===== config.mk =====
export PLATFORM = asap7
export DESIGN_NAME = traffic_generator_flat
export DESIGN_NICKNAME = d
export VERILOG_FILES = /design/src/rtl/traffic_generator_if.sv /design/src/rtl/traffic_generator.sv /design/src/flat_wrapper.sv
export SDC_FILE = /design/constraint.sdc
export NUM_CORES = 1
export LEC_CHECK = 0
export BUFFER_PORTS_ARGS = -buffer_cell BUFx2_ASAP7_75t_R
export CORE_ASPECT_RATIO = 0.7
export CORE_MARGIN = 1.5
export CORE_UTILIZATION = 64
export CORNER = TC
export DETAILED_ROUTE_END_ITERATION = 8
export PLACE_DENSITY_LB_ADDON = 0.12
export SETUP_SLACK_MARGIN = 30.0
export SLEW_MARGIN = 5
export SYNTH_ARGS = -nofsm -noshare
export SYNTH_HDL_FRONTEND = slang
export SYNTH_SLANG_ARGS = --single-unit

===== constraint.sdc =====
# times in ps, capacitances in fF
create_clock -name clk -period 4260 [get_ports clk]
set_input_delay 426 -clock clk [delete_from_list [all_inputs] [get_ports clk]]
set_output_delay 426 -clock clk [all_outputs]
set_load 0.5 [all_outputs]

===== src/rtl/traffic_generator_if.sv =====
// AXI4-Stream bundle used by the traffic generator.
// The master drives data, byte enables, valid and last; the slave drives ready.
interface traffic_generator_if #(
    parameter int WIDTH = 256
);
    logic [WIDTH-1:0]   TDATA;
    logic [WIDTH/8-1:0] TKEEP;
    logic               TVALID;
    logic               TREADY;
    logic               TLAST;

    modport master (
        output TDATA,
        output TKEEP,
        output TVALID,
        output TLAST,
        input  TREADY
    );

    modport slave (
        input  TDATA,
        input  TKEEP,
        input  TVALID,
        input  TLAST,
        output TREADY
    );
endinterface


===== src/rtl/traffic_generator.sv =====
// AXI4-Stream traffic source.
// Emits a programmed number of fixed-length packets with a selectable data
// pattern, a partial last beat and optional M-beats-then-N-idle rate limiting.
// Configuration is captured when a run starts; all stream outputs are registered.
module traffic_generator #(
    parameter int WIDTH      = 256,
    parameter int RESET_TYPE = 1
) (
    input  logic                clk,
    input  logic                rst,
    input  logic [5:0]          mode,
    input  logic [15:0]         num_packets,
    input  logic [15:0]         num_flits,
    input  logic [7:0]          last_flit_bytes,
    input  logic [15:0]         M,
    input  logic [15:0]         N,
    traffic_generator_if.master axis
);

    localparam int BYTES = WIDTH / 8;
    localparam int LANES = WIDTH / 32;

    typedef enum logic [1:0] {
        S_IDLE = 2'd0,
        S_RUN  = 2'd1,
        S_GAP  = 2'd2,
        S_DONE = 2'd3
    } state_t;

    // One step of the x^32+x^22+x^2+x+1 Fibonacci LFSR (taps 32,22,2,1).
    function automatic logic [31:0] lfsr_step(input logic [31:0] s);
        return {s[30:0], s[31] ^ s[21] ^ s[1] ^ s[0]};
    endfunction

    // A packet length of zero behaves as a single beat.
    function automatic logic [15:0] norm_flits(input logic [15:0] v);
        if (v == 16'd0) begin
            return 16'd1;
        end else begin
            return v;
        end
    endfunction

    // Zero or an oversized byte count means a full last beat.
    function automatic logic [15:0] norm_bytes(input logic [7:0] v);
        if ((v == 8'd0) || ({8'd0, v} > 16'(BYTES))) begin
            return 16'(BYTES);
        end else begin
            return {8'd0, v};
        end
    endfunction

    // Byte enables: all ones except on the last beat, where only the low lfb bytes are set.
    function automatic logic [BYTES-1:0] make_keep(input logic last, input logic [15:0] lfb);
        logic [BYTES-1:0] k;
        for (int b = 0; b < BYTES; b++) begin
            k[b] = !last || (16'(b) < lfb);
        end
        return k;
    endfunction

    // Fill every 32-bit lane with the selected pattern, then zero disabled bytes.
    function automatic logic [WIDTH-1:0] make_data(
        input logic [1:0]       pat,
        input logic [15:0]      pkt,
        input logic [15:0]      flit,
        input logic [31:0]      beat,
        input logic [31:0]      lfsr,
        input logic [BYTES-1:0] keep
    );
        logic [WIDTH-1:0] d;
        logic [31:0]      lane;
        for (int l = 0; l < LANES; l++) begin
            case (pat)
                2'b00:   lane = beat;
                2'b01:   lane = {pkt, flit};
                2'b10:   lane = lfsr;
                default: lane = 32'(l);
            endcase
            d[l*32 +: 32] = lane;
        end
        for (int b = 0; b < BYTES; b++) begin
            if (!keep[b]) begin
                d[b*8 +: 8] = 8'd0;
            end
        end
        return d;
    endfunction

    // FSM state and datapath registers
    state_t      state_r;
    logic [15:0] np_r, nf_r, lfb_r, m_r, n_r;
    logic        cont_r, rl_r;
    logic [1:0]  pat_r;
    logic [15:0] pkt_r, flit_r, burst_r, gap_r;
    logic [31:0] beat_r, lfsr_r;

    // next values
    state_t      state_s;
    logic [15:0] np_s, nf_s, lfb_s, m_s, n_s;
    logic        cont_s, rl_s;
    logic [1:0]  pat_s;
    logic [15:0] pkt_s, flit_s, burst_s, gap_s;
    logic [31:0] beat_s, lfsr_s;

    // registered stream outputs and their next values
    logic             tvalid_r, tlast_r;
    logic [WIDTH-1:0] tdata_r;
    logic [BYTES-1:0] tkeep_r;
    logic             valid_s, last_s, last_calc_s;
    logic [WIDTH-1:0] data_s, data_calc_s;
    logic [BYTES-1:0] keep_s, keep_calc_s;

    logic hs_s, last_flit_s, rl_act_s, burst_hit_s;
    logic unused_s;

    assign hs_s        = tvalid_r & axis.TREADY;
    assign last_flit_s = (flit_r == (nf_r - 16'd1));
    assign rl_act_s    = rl_r && (m_r != 16'd0) && (n_r != 16'd0);
    assign burst_hit_s = rl_act_s && ((burst_r + 16'd1) == m_r);
    // mode[5] is reserved; only active-high reset exists
    assign unused_s    = mode[5] ^ (RESET_TYPE != 1);

    // Next-state and counter logic.
    always_comb begin
        state_s = state_r;
        np_s    = np_r;
        nf_s    = nf_r;
        lfb_s   = lfb_r;
        m_s     = m_r;
        n_s     = n_r;
        cont_s  = cont_r;
        rl_s    = rl_r;
        pat_s   = pat_r;
        pkt_s   = pkt_r;
        flit_s  = flit_r;
        beat_s  = beat_r;
        lfsr_s  = lfsr_r;
        burst_s = burst_r;
        gap_s   = gap_r;
        case (state_r)
            S_IDLE: begin
                if (mode[0]) begin
                    np_s    = num_packets;
                    nf_s    = norm_flits(num_flits);
                    lfb_s   = norm_bytes(last_flit_bytes);
                    m_s     = M;
                    n_s     = N;
                    cont_s  = mode[1];
                    rl_s    = mode[2];
                    pat_s   = mode[4:3];
                    pkt_s   = 16'd0;
                    flit_s  = 16'd0;
                    beat_s  = 32'd0;
                    lfsr_s  = 32'hFFFF_FFFF;
                    burst_s = 16'd0;
                    gap_s   = 16'd0;
                    if (!mode[1] && (num_packets == 16'd0)) begin
                        state_s = S_DONE;
                    end else begin
                        state_s = S_RUN;
                    end
                end else begin
                    state_s = S_IDLE;
                end
            end
            S_RUN: begin
                if (hs_s) begin
                    beat_s = beat_r + 32'd1;
                    lfsr_s = lfsr_step(lfsr_r);
                    gap_s  = 16'd0;
                    if (!rl_act_s) begin
                        burst_s = burst_r;
                    end else if (burst_hit_s) begin
                        burst_s = 16'd0;
                    end else begin
                        burst_s = burst_r + 16'd1;
                    end
                    if (last_flit_s) begin
                        // end of packet: run completion and stop take priority over a gap
                        flit_s = 16'd0;
                        pkt_s  = pkt_r + 16'd1;
                        if (!cont_r && ((pkt_r + 16'd1) == np_r)) begin
                            state_s = S_DONE;
                        end else if (!mode[0]) begin
                            state_s = S_IDLE;
                        end else if (burst_hit_s) begin
                            state_s = S_GAP;
                        end else begin
                            state_s = S_RUN;
                        end
                    end else begin
                        flit_s = flit_r + 16'd1;
                        if (burst_hit_s) begin
                            state_s = S_GAP;
                        end else begin
                            state_s = S_RUN;
                        end
                    end
                end else begin
                    state_s = S_RUN;
                end
            end
            S_GAP: begin
                if (gap_r == (n_r - 16'd1)) begin
                    gap_s   = 16'd0;
                    state_s = S_RUN;
                end else begin
                    gap_s   = gap_r + 16'd1;
                    state_s = S_GAP;
                end
            end
            S_DONE: begin
                if (!mode[0]) begin
                    state_s = S_IDLE;
                end else begin
                    state_s = S_DONE;
                end
            end
            default: begin
                state_s = S_IDLE;
            end
        endcase
    end

    // Next output beat: load a fresh beat on entry to RUN or after a handshake, hold on stall.
    always_comb begin
        last_calc_s = (flit_s == (nf_s - 16'd1));
        keep_calc_s = make_keep(last_calc_s, lfb_s);
        data_calc_s = make_data(pat_s, pkt_s, flit_s, beat_s, lfsr_s, keep_calc_s);
        valid_s     = tvalid_r;
        last_s      = tlast_r;
        keep_s      = tkeep_r;
        data_s      = tdata_r;
        if (state_s != S_RUN) begin
            valid_s = 1'b0;
            last_s  = 1'b0;
            keep_s  = '0;
            data_s  = '0;
        end else if ((state_r != S_RUN) || hs_s) begin
            valid_s = 1'b1;
            last_s  = last_calc_s;
            keep_s  = keep_calc_s;
            data_s  = data_calc_s;
        end else begin
            valid_s = tvalid_r;
            last_s  = tlast_r;
            keep_s  = tkeep_r;
            data_s  = tdata_r;
        end
    end

    // State, latched configuration and counters.
    always_ff @(posedge clk or posedge rst) begin
        if (rst) begin
            state_r <= S_IDLE;
            np_r    <= 16'd0;
            nf_r    <= 16'd0;
            lfb_r   <= 16'd0;
            m_r     <= 16'd0;
            n_r     <= 16'd0;
            cont_r  <= 1'b0;
            rl_r    <= 1'b0;
            pat_r   <= 2'b00;
            pkt_r   <= 16'd0;
            flit_r  <= 16'd0;
            beat_r  <= 32'd0;
            lfsr_r  <= 32'd0;
            burst_r <= 16'd0;
            gap_r   <= 16'd0;
        end else begin
            state_r <= state_s;
            np_r    <= np_s;
            nf_r    <= nf_s;
            lfb_r   <= lfb_s;
            m_r     <= m_s;
            n_r     <= n_s;
            cont_r  <= cont_s;
            rl_r    <= rl_s;
            pat_r   <= pat_s;
            pkt_r   <= pkt_s;
            flit_r  <= flit_s;
            beat_r  <= beat_s;
            lfsr_r  <= lfsr_s;
            burst_r <= burst_s;
            gap_r   <= gap_s;
        end
    end

    // Stream output registers.
    always_ff @(posedge clk or posedge rst) begin
        if (rst) begin
            tvalid_r <= 1'b0;
            tlast_r  <= 1'b0;
            tkeep_r  <= '0;
            tdata_r  <= '0;
        end else begin
            tvalid_r <= valid_s;
            tlast_r  <= last_s;
            tkeep_r  <= keep_s;
            tdata_r  <= data_s;
        end
    end

    assign axis.TVALID = tvalid_r;
    assign axis.TLAST  = tlast_r;
    assign axis.TKEEP  = tkeep_r;
    assign axis.TDATA  = tdata_r;

endmodule


===== src/flat_wrapper.sv =====
// flat-port wrapper written by rule: the top's interface ports become plain ports
module traffic_generator_flat 
#(
    parameter int WIDTH      = 256,
    parameter int RESET_TYPE = 1
)
  (clk, rst, mode, num_packets, num_flits, last_flit_bytes, M, N, axis_TDATA, axis_TKEEP, axis_TVALID, axis_TLAST, axis_TREADY);
  traffic_generator_if #(.WIDTH(WIDTH)) axis_i ();
  input  logic clk;
  input  logic rst;
  input  logic [5:0] mode;
  input  logic [15:0] num_packets;
  input  logic [15:0] num_flits;
  input  logic [7:0] last_flit_bytes;
  input  logic [15:0] M;
  input  logic [15:0] N;
  output wire logic [$bits(axis_i.TDATA)-1:0] axis_TDATA;
  output wire logic [$bits(axis_i.TKEEP)-1:0] axis_TKEEP;
  output wire logic [$bits(axis_i.TVALID)-1:0] axis_TVALID;
  output wire logic [$bits(axis_i.TLAST)-1:0] axis_TLAST;
  input wire logic [$bits(axis_i.TREADY)-1:0] axis_TREADY;
  assign axis_TDATA = axis_i.TDATA;
  assign axis_TKEEP = axis_i.TKEEP;
  assign axis_TVALID = axis_i.TVALID;
  assign axis_TLAST = axis_i.TLAST;
  assign axis_i.TREADY = axis_TREADY;
  traffic_generator #(.WIDTH(WIDTH), .RESET_TYPE(RESET_TYPE)) u_core (.clk(clk), .rst(rst), .mode(mode), .num_packets(num_packets), .num_flits(num_flits), .last_flit_bytes(last_flit_bytes), .M(M), .N(N), .axis(axis_i));
endmodule

==> run_results.csv, run 1 <==
group,metric,value,unit
outcome,run_status,"finished, final reports clean",
critical_path,crit_required,4346,ps
sta,setup_tns,0,ps
synth,synth_top_area_frac,0.4840,
critical_path,endpoint_kind,"flip-flop",
grt,grtUsagem4,0.06503,
routing,drc,0,
critical_path,critical-path-top-delay-family,"simple AND/OR/NAND/NOR gates",
floorplan,die_y,23.78,µm
sta,hold_ws,56.36,ps
sta,clock.fmax,997.9,MHz
synth,synth.cell_area,394.8,µm²
cts,htreeDepth,1,
sta,rsz0062_at_grt,"false",
cts,cts_tree,"done",
synth,avgSynthCellArea,0.1476,µm²
grt,grt_pass1_wl,15200,µm
floorplan,rows,76,
routing,firstDrtPassIters,4,
worst_hold_path,hp-class,"reg2reg",
power,cellPowerDensity,1436,nW/µm²
cts,cts_buffers,25,
floorplan,core-area,608.3,µm²
critical_path,worst_path_largest_cell_delay,95,ps
power,power_frac_seq,0.339,
placement,portBuffers,369,
routing,via_per_inst,8.425,
floorplan,dieArea,777.2,µm²
synth,ys_async_sr_fraction,1.000,
sta,fin_crit_sh,0.2352,
grt,grt_start_max_net_pins,191,
synth,ys_ff_latch,504,
run,cap_violations,0,
critical_path,cp.arrival,1088,ps
cts,clk_latency,105,ps
grt,grtUsagem2,0.3603,
cts,cts_resized,0,
cts,cts-root-buf,"BUFx8",
sta,setup_violations,0,
critical_path,cp_num_buf_inv,1,
cts,cts_sinks,504,
routing,vias,30455,
floorplan,start_util,0.6490,
grt,gr-max-usage-layer,"M2",
sta,fin_skew,15.73,ps
power,switching_share,0.4131,
routing,wirelength,10280,µm
sta,fin_crit,1002,ps
critical_path,critPathKind,"in2reg",
critical_path,rr_startpoint,"u_core.state_r[0]$_DFF_PP0_",
cts,cts_max_path_buffers,3,
synth,synth_area_leaders,"DFFASRHQNx1 (48%), AO32x1 (5.9%), INVx1 (4.6%)",
sta,relSlewSlack,0.04124,
critical_path,critPathLaunchType,"input port",
worst_hold_path,hold_depth,1,
critical_path,critical_path_depth,12,
synth,synth_commonest_cells,"DFFASRHQNx1 (504), INVx1 (415), AO32x1 (199)",
cts,cts_setup_buffers,0,
routing,first_iter_violations,1282,
critical_path,cpMostUsedCell,"OR4x1",
power,pwr-share-comb,0.516,
grt,track_usage,0.1523,
synth,syn_inst,2674,
cells_and_area,nets,3486,
cells_and_area,area_delta_synth_final,13.54,%
cts,cts.clk_slew.worst_paths,19,ps
routing,wl_per_cell,2.844,µm
cells_and_area,drive_above_1_share,0.2576,
synth,yosysSeqAreaShare,0.4840,
placement,gp_congestion,0.6452,
critical_path,crit_start,"mode[0]",
sta,worstMarginPinSlew,306.8,ps
cells_and_area,diodes,0,
power,p_leak,305.8,nW
synth,synth_most_common_cell,"DFFASRHQNx1",
critical_path,crit_chain,"BUFx2, NAND3x2, NAND2x1, AO32x1, OR4x1, OA21x2, OR4x1, OA221x2, OR4x1, OR5x1, OR5x1, AO32x1",
power,switchingPower,0.0002659,W
routing,antenna_left,0,
power,cellInternalPower,0.0003774,W
cts,postCtsHoldBufs,0,
synth,synth_cell_types,50,
grt,grt_overflow,0,
floorplan,die_w,32.69,µm
synth,yosys.area.top_type,"DFFASRHQNx1",
power,ir_drop,0.6722,mV
sta,hold_viol_final,0,
sta,maxSlewViolCount,0,
grt,grt_pass1_vias,26049,
synth,ys.flop_type,"DFFASRHQNx1",
floorplan,io_pins,371,
synth,ys_warn_count,1,
grt,grt_use_m3,0.2969,
power,clkPwrFrac,0.145,
critical_path,crit_path_top_delay_cell,"OR5x1",
placement,dp_hpwl,7708,µm
critical_path,r2r_cells,11,
worst_hold_path,holdCritStartpoint,"u_core.axis.TDATA[145]$_DFFE_PP0P_",
critical_path,crit_path_max_fanout,33,
cells in the final DEF (no fill, tap or decap), types with 45 or more instances in the layout:
cell type	instances
AND2x2	77
AND3x1	65
AO21x1	162
AO32x1	199
BUFx2	371
DFFASRHQNx1	504
INVx1	414
NAND2x1	165
NOR2x1	75
OA211x2	45
OA21x2	108
OAI21x1	60
OAI22x1	107
OR2x2	67
OR3x1	75
OR4x1	59
TIEHIx1	504
XNOR2x2	76
XOR2x2	50
metrics by stage:
| step | total power (W) | setup slack, ps | cells | util | cell area [µm²] |
|---|---|---|---|---|---|
| 3_3_place_gp | 0.0005384 | 3170 | 3567 | 0.7180 | 436.8 |
| 5_1_grt | 0.0006618 | 3244 | 3615 | 0.7368 | 448.2 |
| 2_1_floorplan | 0.0004835 | 2426 | 3177 | - | 416.8 |
| 3_5_place_dp | 0.0005451 | 3164 | 3567 | 0.7180 | 436.8 |
| 6_report | 0.0006436 | 3258 | 3615 | 0.7368 | 448.2 |
| 4_1_cts | 0.0006365 | 3262 | 3613 | 0.7354 | 447.3 |
routing by layer:
layer,vias up,wire length [µm]
M1,10243,-
M2,16498,3067
M3,3291,4800
M4,409,1958
M5,12,447
M6,2,4
M7,-,0
logic make-up after synthesis:
logic type / Yosys count / share of synthesized area
adder cells (fa/ha/maj): 1 / 0.0003324
flip-flops: 504 / 0.4840
buffers and inverters: 606 / 0.08284
XOR/XNOR: 130 / 0.05296
AO/OA/AOI/OAI: 747 / 0.2174
other: 1 / 0.0001108
AND/OR/NAND/NOR: 685 / 0.1624
final timing paths:
kind / endpoint / slack (ps)
worst min register to register: u_core.axis.TDATA[145]$_DFFE_PP0P_ / 56
worst max-delay path: u_core.axis.TDATA[8]$_DFFE_PP0P_ / 3258
max in group asynchronous: u_core.state_r[0]$_DFF_PP0_ / 3497
worst min-delay path: u_core.axis.TDATA[145]$_DFFE_PP0P_ / 56
min in group asynchronous: u_core.axis.TDATA[184]$_DFFE_PP0P_ / 349
worst max register to register: u_core.axis.TDATA[12]$_DFFE_PP0P_ / 3489
worst register-to-register path, stage delays in order (launching register included):
cell         delay, ps
DFFASRHQNx1        107
NAND3x2            103
NAND2x1             36
AO32x1              52
OR4x1               60
OA21x2              39
OR4x1               43
OA221x2             42
OR4x1               35
OR5x1               88
OR5x1              103
AO32x1              54
flip-flops by register name (all words and copies together) (netlist names), 32 cells and up:
| name | flops |
|---|---|
| u_core.axis.TKEEP | 32 |
| u_core.beat_r | 32 |
| u_core.axis.TDATA | 256 |
| u_core.lfsr_r | 32 |
cell type report:
class                   count  area, µm²
flip-flops and latches    504      191.1
multi-input cells        1563      171.0
fillers                  2977      160.1
repair buffers            391      29.76
tie cells                 504      22.05
inverters                 416      18.25
clock buffers              30      8.281
well taps                 191      5.570
clock inverters            16      2.274
power by group through the flow:
stage | combinational (W) | clock, W | sequential, W
2_1_floorplan | 0.000270 | 0 | 0.000214
6_report | 0.000332 | 0.0000935 | 0.000218
4_1_cts | 0.000325 | 0.0000934 | 0.000218
3_3_place_gp | 0.000319 | 0 | 0.000220
5_1_grt | 0.000345 | 0.0000970 | 0.000220
3_5_place_dp | 0.000324 | 0 | 0.000221
(Power assumes the default switching activity.)
==> run 2: changes to the inputs <==
--- a/config.mk
+++ b/config.mk
@@ -8,7 +8,7 @@
 export BUFFER_PORTS_ARGS = -buffer_cell BUFx2_ASAP7_75t_R
 export CORE_ASPECT_RATIO = 0.7
 export CORE_MARGIN = 1.5
-export CORE_UTILIZATION = 64
+export CORE_UTILIZATION = 59
 export CORNER = TC
 export DETAILED_ROUTE_END_ITERATION = 8
 export PLACE_DENSITY_LB_ADDON = 0.12
==> constraint.sdc (replaced) <==
# times in ps, capacitances in fF
create_clock -name clk -period 990 [get_ports clk]
set_input_delay 99 -clock clk [delete_from_list [all_inputs] [get_ports clk]]
set_output_delay 99 -clock clk [all_outputs]
set_load 0.5 [all_outputs]
==> run 2 against run 1 <==
Compared with the run above:
- the run now ends with slew limit unresolved
- non-clock buffer count shrank 2
- global-route usage shrank 0.94 points
- design area is essentially flat
- sequential share of layout area is essentially flat
==> run_results.csv, run 2 (synthesis results as in run 1) <==
group,metric,value,unit
routing,antenna_left,0,
cts,cts_setup_buffers,0,
routing,m2_length,3309,µm
cts,htreeDepth,1,
power,p_leak,306.5,nW
critical_path,r2r_cells,10,
placement,placed_area,437.0,µm²
cts,cts.clk_slew.worst_paths,20,ps
power,switching_share,0.4088,
floorplan,dieArea,835.8,µm²
sta,fin_crit_sh,0.7721,
power,pwr-share-comb,0.510,
cells_and_area,area_delta_synth_final,13.62,%
cells_and_area,largest_reg_flops,256,
sta,worstMarginPinSlew,341.3,ps
routing,first_iter_violations,944,
routing,firstDrtPassIters,4,
routing,dr_wl_m3,4791,µm
cts,postCtsHoldBufs,0,
critical_path,critPathKind,"reg2reg",
critical_path,cp-endpoint,"u_core.burst_r[10]$_DFFE_PP0P_",
cells_and_area,final_cell_mix,"DFFASRHQNx1 (504), TIEHIx1 (504), INVx1 (414), BUFx2 (374), AO32x1 (199)",
sta,relSlewSlack,-0.06671,
sta,fin_crit,764.3,ps
sta,clock.fmax,1308,MHz
cts,cts_max_path_buffers,3,
cts,cts_buffers,26,
cells_and_area,drive_above_1_share,0.2574,
critical_path,rr_startpoint,"u_core.state_r[0]$_DFF_PP0_",
cts,cts_tree,"done",
critical_path,critPathLaunchType,"flip-flop",
sta,fin_skew,13.19,ps
outcome,violations,"slew limit",
sta,setup_violations,0,
sta,maxSlewViolCount,55,
critical_path,endpoint_kind,"flip-flop",
cells_and_area,nets,3485,
critical_path,crit_required,1080,ps
grt,grt_overflow,0,
critical_path,crit_start,"u_core.state_r[0]$_DFF_PP0_",
power,power_frac_seq,0.337,
routing,vias,30280,
critical_path,crit_path_max_fanout,92,
cells_and_area,diodes,0,
grt,grt_pass1_vias,25897,
cells_and_area,final_area,448.6,µm²
worst_hold_path,hp-class,"in2async",
cts,cts_resized,0,
cells_and_area,instances_no_fill,3621,
placement,placed_cells,3572,
floorplan,rows,79,
sta,setup_tns,0,ps
grt,grt_start_max_net_pins,174,
cts,cts_sinks,504,
cts,cts-root-buf,"BUFx8",
outcome,run_status,"finished, violations left",
power,clkPwrFrac,0.153,
routing,via_per_inst,8.362,
sta,hold_viol_final,0,
cts,clk_latency,103,ps
power,switchingPower,0.001137,W
floorplan,start_util,0.5992,
routing,m4_length,1878,µm
placement,gp_congestion,0.5957,
grt,track_usage,0.1429,
cells_and_area,final_core_util,0.6808,
power,cellInternalPower,0.001644,W
critical_path,reg2reg_slack,226,ps
critical_path,cp.arrival,854,ps
routing,drc,0,
sta,rsz0062_at_grt,"false",
placement,portBuffers,369,
floorplan,io_pins,371,
floorplan,die_w,33.92,µm
floorplan,core-area,658.8,µm²
run,cap_violations,0,
grt,grt_pass1_wl,15340,µm
critical_path,r2r-end,"u_core.burst_r[10]$_DFFE_PP0P_",
placement,dp_hpwl,7752,µm
routing,wirelength,10400,µm
routing,wl_per_cell,2.873,µm
floorplan,die_y,24.64,µm
power,ir_drop,3.989,mV
power,cellPowerDensity,6199,nW/µm²
## run 2: worst max-delay path, cell delays in order, from the launching register on
cell         delay, ps
DFFASRHQNx1        104
NAND3x2             77
BUFx6f              65
BUFx3               95
AND2x2              44
AO21x1              61
INVx1               41
AND3x1              65
INVx1               70
NOR3x1              34
AO21x1              27
## run 2: metal layers
metal  global-route usage  part of all wire  vias to the layer above
M1                      -                 -                    10238
M3                 0.2710              0.46                     3120
M6                      0           0.00077                        0
M5                0.03084             0.040                       12
M2                 0.3477              0.32                    16505
M7                      0                 0                        -
M4                0.05940              0.18                      405
## run 2: worst min path at each step
stage               cells after the start                               start  slack [ps]                            endpoint
floorplan                               1  u_core.axis.TDATA[130]$_DFFE_PP0P_          55  u_core.axis.TDATA[130]$_DFFE_PP0P_
global placement                        1  u_core.axis.TDATA[175]$_DFFE_PP0P_          57  u_core.axis.TDATA[175]$_DFFE_PP0P_
detailed placement                      1  u_core.axis.TDATA[119]$_DFFE_PP0P_          58  u_core.axis.TDATA[119]$_DFFE_PP0P_
CTS                                     2                                N[9]          15           u_core.n_r[9]$_DFFE_PP0P_
global route                            2                                 rst           2           u_core.nf_r[15]$_DFF_PP0_
finish                                  2                                 rst           5           u_core.nf_r[14]$_DFF_PP0_
## run 2: area by class of cell
class                   instances  area, µm²
multi-input cells            1563      171.0
repair buffers                389      29.70
flip-flops and latches        504      191.1
clock buffers                  39      9.900
inverters                     416      18.31
fillers                      3381      210.3
tie cells                     504      22.05
clock inverters                 8     0.8019
well taps                     198      5.774
## run 2: per-stage QoR
stage,total power [W],hold WS (ps),setup slack [ps]
global placement,0.002322,57.22,255.4
CTS,0.002763,14.58,255.5
global route,0.002862,2.053,204.2
detailed placement,0.002347,57.56,249.4
finish,0.002781,5.265,225.7
floorplan,0.002074,55.16,194.4
## run 2: power groups by stage
| stage | combinational (W) | clock, W | sequential, W |
|---|---|---|---|
| 3_5_place_dp | 0.00140 | 0 | 0.000949 |
| 5_1_grt | 0.00147 | 0.000441 | 0.000947 |
| 6_report | 0.00142 | 0.000424 | 0.000937 |
| 4_1_cts | 0.00140 | 0.000424 | 0.000936 |
| 3_3_place_gp | 0.00138 | 0 | 0.000945 |
| 2_1_floorplan | 0.00116 | 0 | 0.000913 |
==> run 3: changes to the inputs <==
==> constraint.sdc (replaced) <==
# times in ps, capacitances in fF
create_clock -name clk -period 730 [get_ports clk]
set_input_delay 73 -clock clk [delete_from_list [all_inputs] [get_ports clk]]
set_output_delay 73 -clock clk [all_outputs]
set_load 0.5 [all_outputs]
==> run 3 against run 2 <==
Compared with the run above:
- via count rose by 1.4%
- worst setup slack worse by 190 ps
- utilization rose by 1.0 points
- hold slack lost 0.96 ps
- flip-flop and latch count did not move
- non-clock buffer count rose by 65
- global-route usage shrank 0.11 points
- design area grew 1.5%
- the run now ends clean
- maximum frequency is 11% higher
- sequential power increased by 34%
- largest power group unchanged
- clock skew decreased by 0.50 ps
- critical path depth up 1
==> run_results.csv, run 3 (synthesis results as in run 1) <==
group,metric,value,unit
cells_and_area,final_area,455.4,µm²
outcome,run_status,"finished, final reports clean",
run,cap_violations,0,
floorplan,rows,79,
routing,wl_per_cell,2.807,µm
cells_and_area,n_fill_cell,3322,
cts,cts_max_path_buffers,3,
sta,setup_violations,0,
floorplan,dieArea,835.8,µm²
power,switchingPower,0.001555,W
sta,fin_crit,691.0,ps
cts,htreeDepth,1,
power,p_leak,315.9,nW
sta,setup_tns,0,ps
cts,cts_buffers,26,
grt,track_usage,0.1418,
power,clkPwrFrac,0.152,
sta,maxSlewViolCount,0,
power,pwr-share-comb,0.515,
placement,portBuffers,369,
placement,dp_hpwl,7718,µm
grt,grt_overflow,0,
cells_and_area,drive_above_1_share,0.2729,
floorplan,die_w,33.92,µm
worst_hold_path,hp-class,"in2reg",
critical_path,r2r_cells,11,
power,cellPowerDensity,8347,nW/µm²
routing,via_per_inst,8.329,
critical_path,crit_path_max_fanout,15,
routing,vias,30702,
cts,clk_latency,104,ps
sta,fin_crit_sh,0.9466,
power,switching_share,0.4089,
sta,worstMarginPinSlew,317.4,ps
floorplan,start_util,0.5992,
grt,grt_pass1_vias,25945,
cts,cts_sinks,504,
floorplan,die_y,24.64,µm
placement,placed_area,438.4,µm²
sta,relSlewSlack,0.008168,
critical_path,endpoint_kind,"flip-flop",
floorplan,core-area,658.8,µm²
routing,antenna_left,0,
cells_and_area,nets,3550,
worst_hold_path,hold_depth,2,
sta,fin_skew,12.68,ps
floorplan,io_pins,371,
placement,gp_congestion,0.6101,
critical_path,critPathLaunchType,"flip-flop",
cells_and_area,largest_reg_flops,256,
sta,clock.fmax,1447,MHz
routing,drc,0,
power,power_frac_seq,0.333,
sta,rsz0062_at_grt,"false",
cells_and_area,diodes,0,
critical_path,critPathKind,"reg2reg",
power,cellInternalPower,0.002247,W
sta,hold_viol_final,0,
power,ir_drop,3.574,mV
grt,grt_pass1_wl,15250,µm
routing,firstDrtPassIters,5,
cells_and_area,final_cell_mix,"DFFASRHQNx1 (504), TIEHIx1 (504), BUFx2 (419), INVx1 (414), AO32x1 (199)",
routing,first_iter_violations,1346,
grt,grt_start_max_net_pins,148,
cts,cts-root-buf,"BUFx8",
cts,cts.clk_slew.worst_paths,19,ps
cells_and_area,area_delta_synth_final,15.36,%
critical_path,crit_required,818,ps
routing,wirelength,10350,µm
critical_path,cp.arrival,779,ps
cts,cts_tree,"done",
-- run 3: cell types whose count changed in the layout (fill, tap and decap cells not counted), sizes merged --
cell and change:
BUF +60, CKINVDC +1, INV +4
-- run 3: critical path, stage by stage, from the launching register on --
cell and delay (ps):
DFFASRHQNx1 79, AND4x2 66, AND5x1 56, XNOR2x2 39
OR5x1 42, OR4x2 63, OA21x2 43, AO32x1 45
XNOR2x2 35, OR5x2 71, OR5x2 82, AO32x1 43
-- run 3: power groups by stage --
stage          registers [W]  logic [W]  clock network (W)
2_1_floorplan        0.00124    0.00157                  0
3_3_place_gp         0.00128    0.00189                  0
3_5_place_dp         0.00128    0.00191                  0
4_1_cts              0.00126    0.00192           0.000578
5_1_grt              0.00128    0.00203           0.000602
6_report             0.00126    0.00196           0.000578
-- run 3: repair_timing --
| item | CTS | global route |
|---|---|---|
| hold endpoints to repair | 67 | 4 |
| hold buffers | 48 | 1 |
| resized for setup | 0 | 6 |
| setup endpoints to repair | 0 | 183 |
| setup buffers | 0 | 3 |
-- run 3: layout make-up --
type	count	area, µm²	area share
sequential	504	191.1	0.4195
multi-input combinational	1563	171.1	0.3756
timing repair buffer	454	36.13	0.07933
tie	504	22.05	0.04840
inverter	416	18.36	0.04030
clock buffer	34	9.521	0.02090
tap	198	5.774	0.01268
clock inverter	13	1.487	0.003265
-- run 3: worst paths after layout --
path | start | end | slack [ps]
worst max-delay path | u_core.nf_r[2]$_DFF_PP0_ | u_core.axis.TKEEP[1]$_DFFE_PP0P_ | 39
worst min-delay path | last_flit_bytes[1] | u_core.lfb_r[1]$_DFF_PP0_ | 4
worst max register to register | u_core.nf_r[2]$_DFF_PP0_ | u_core.axis.TKEEP[1]$_DFFE_PP0P_ | 39
worst min register to register | u_core.axis.TDATA[82]$_DFFE_PP0P_ | u_core.axis.TDATA[82]$_DFFE_PP0P_ | 57
max in group asynchronous | rst | u_core.axis.TDATA[249]$_DFFE_PP0P_ | 419
min in group asynchronous | rst | u_core.lfb_r[10]$_DFF_PP0_ | 18
-- run 3: layer usage --
metal  global-route usage  up-vias  wire length (µm)
M1                      -    10368                 -
M2                 0.3427    16732              3261
M3                 0.2742     3184              4823
M4                0.05511      406              1849
M5                0.02980       10               406
M6                      0        2                 5
M7                      0        -                 0
-- run 3: stage by stage --
step / total power (W) / util / hold WS [ps] / instances / setup slack [ps]
floorplan: 0.002810 / - / 55.16 / 3177 / 133.0
finish: 0.003801 / 0.6913 / 4.304 / 3686 / 39.01
detailed placement: 0.003195 / 0.6654 / 57.64 / 3582 / 41.95
CTS: 0.003766 / 0.6874 / 1.999 / 3677 / 32.77
global route: 0.003909 / 0.6913 / 1.016 / 3686 / 29.70
global placement: 0.003161 / 0.6654 / 57.42 / 3582 / 48.30
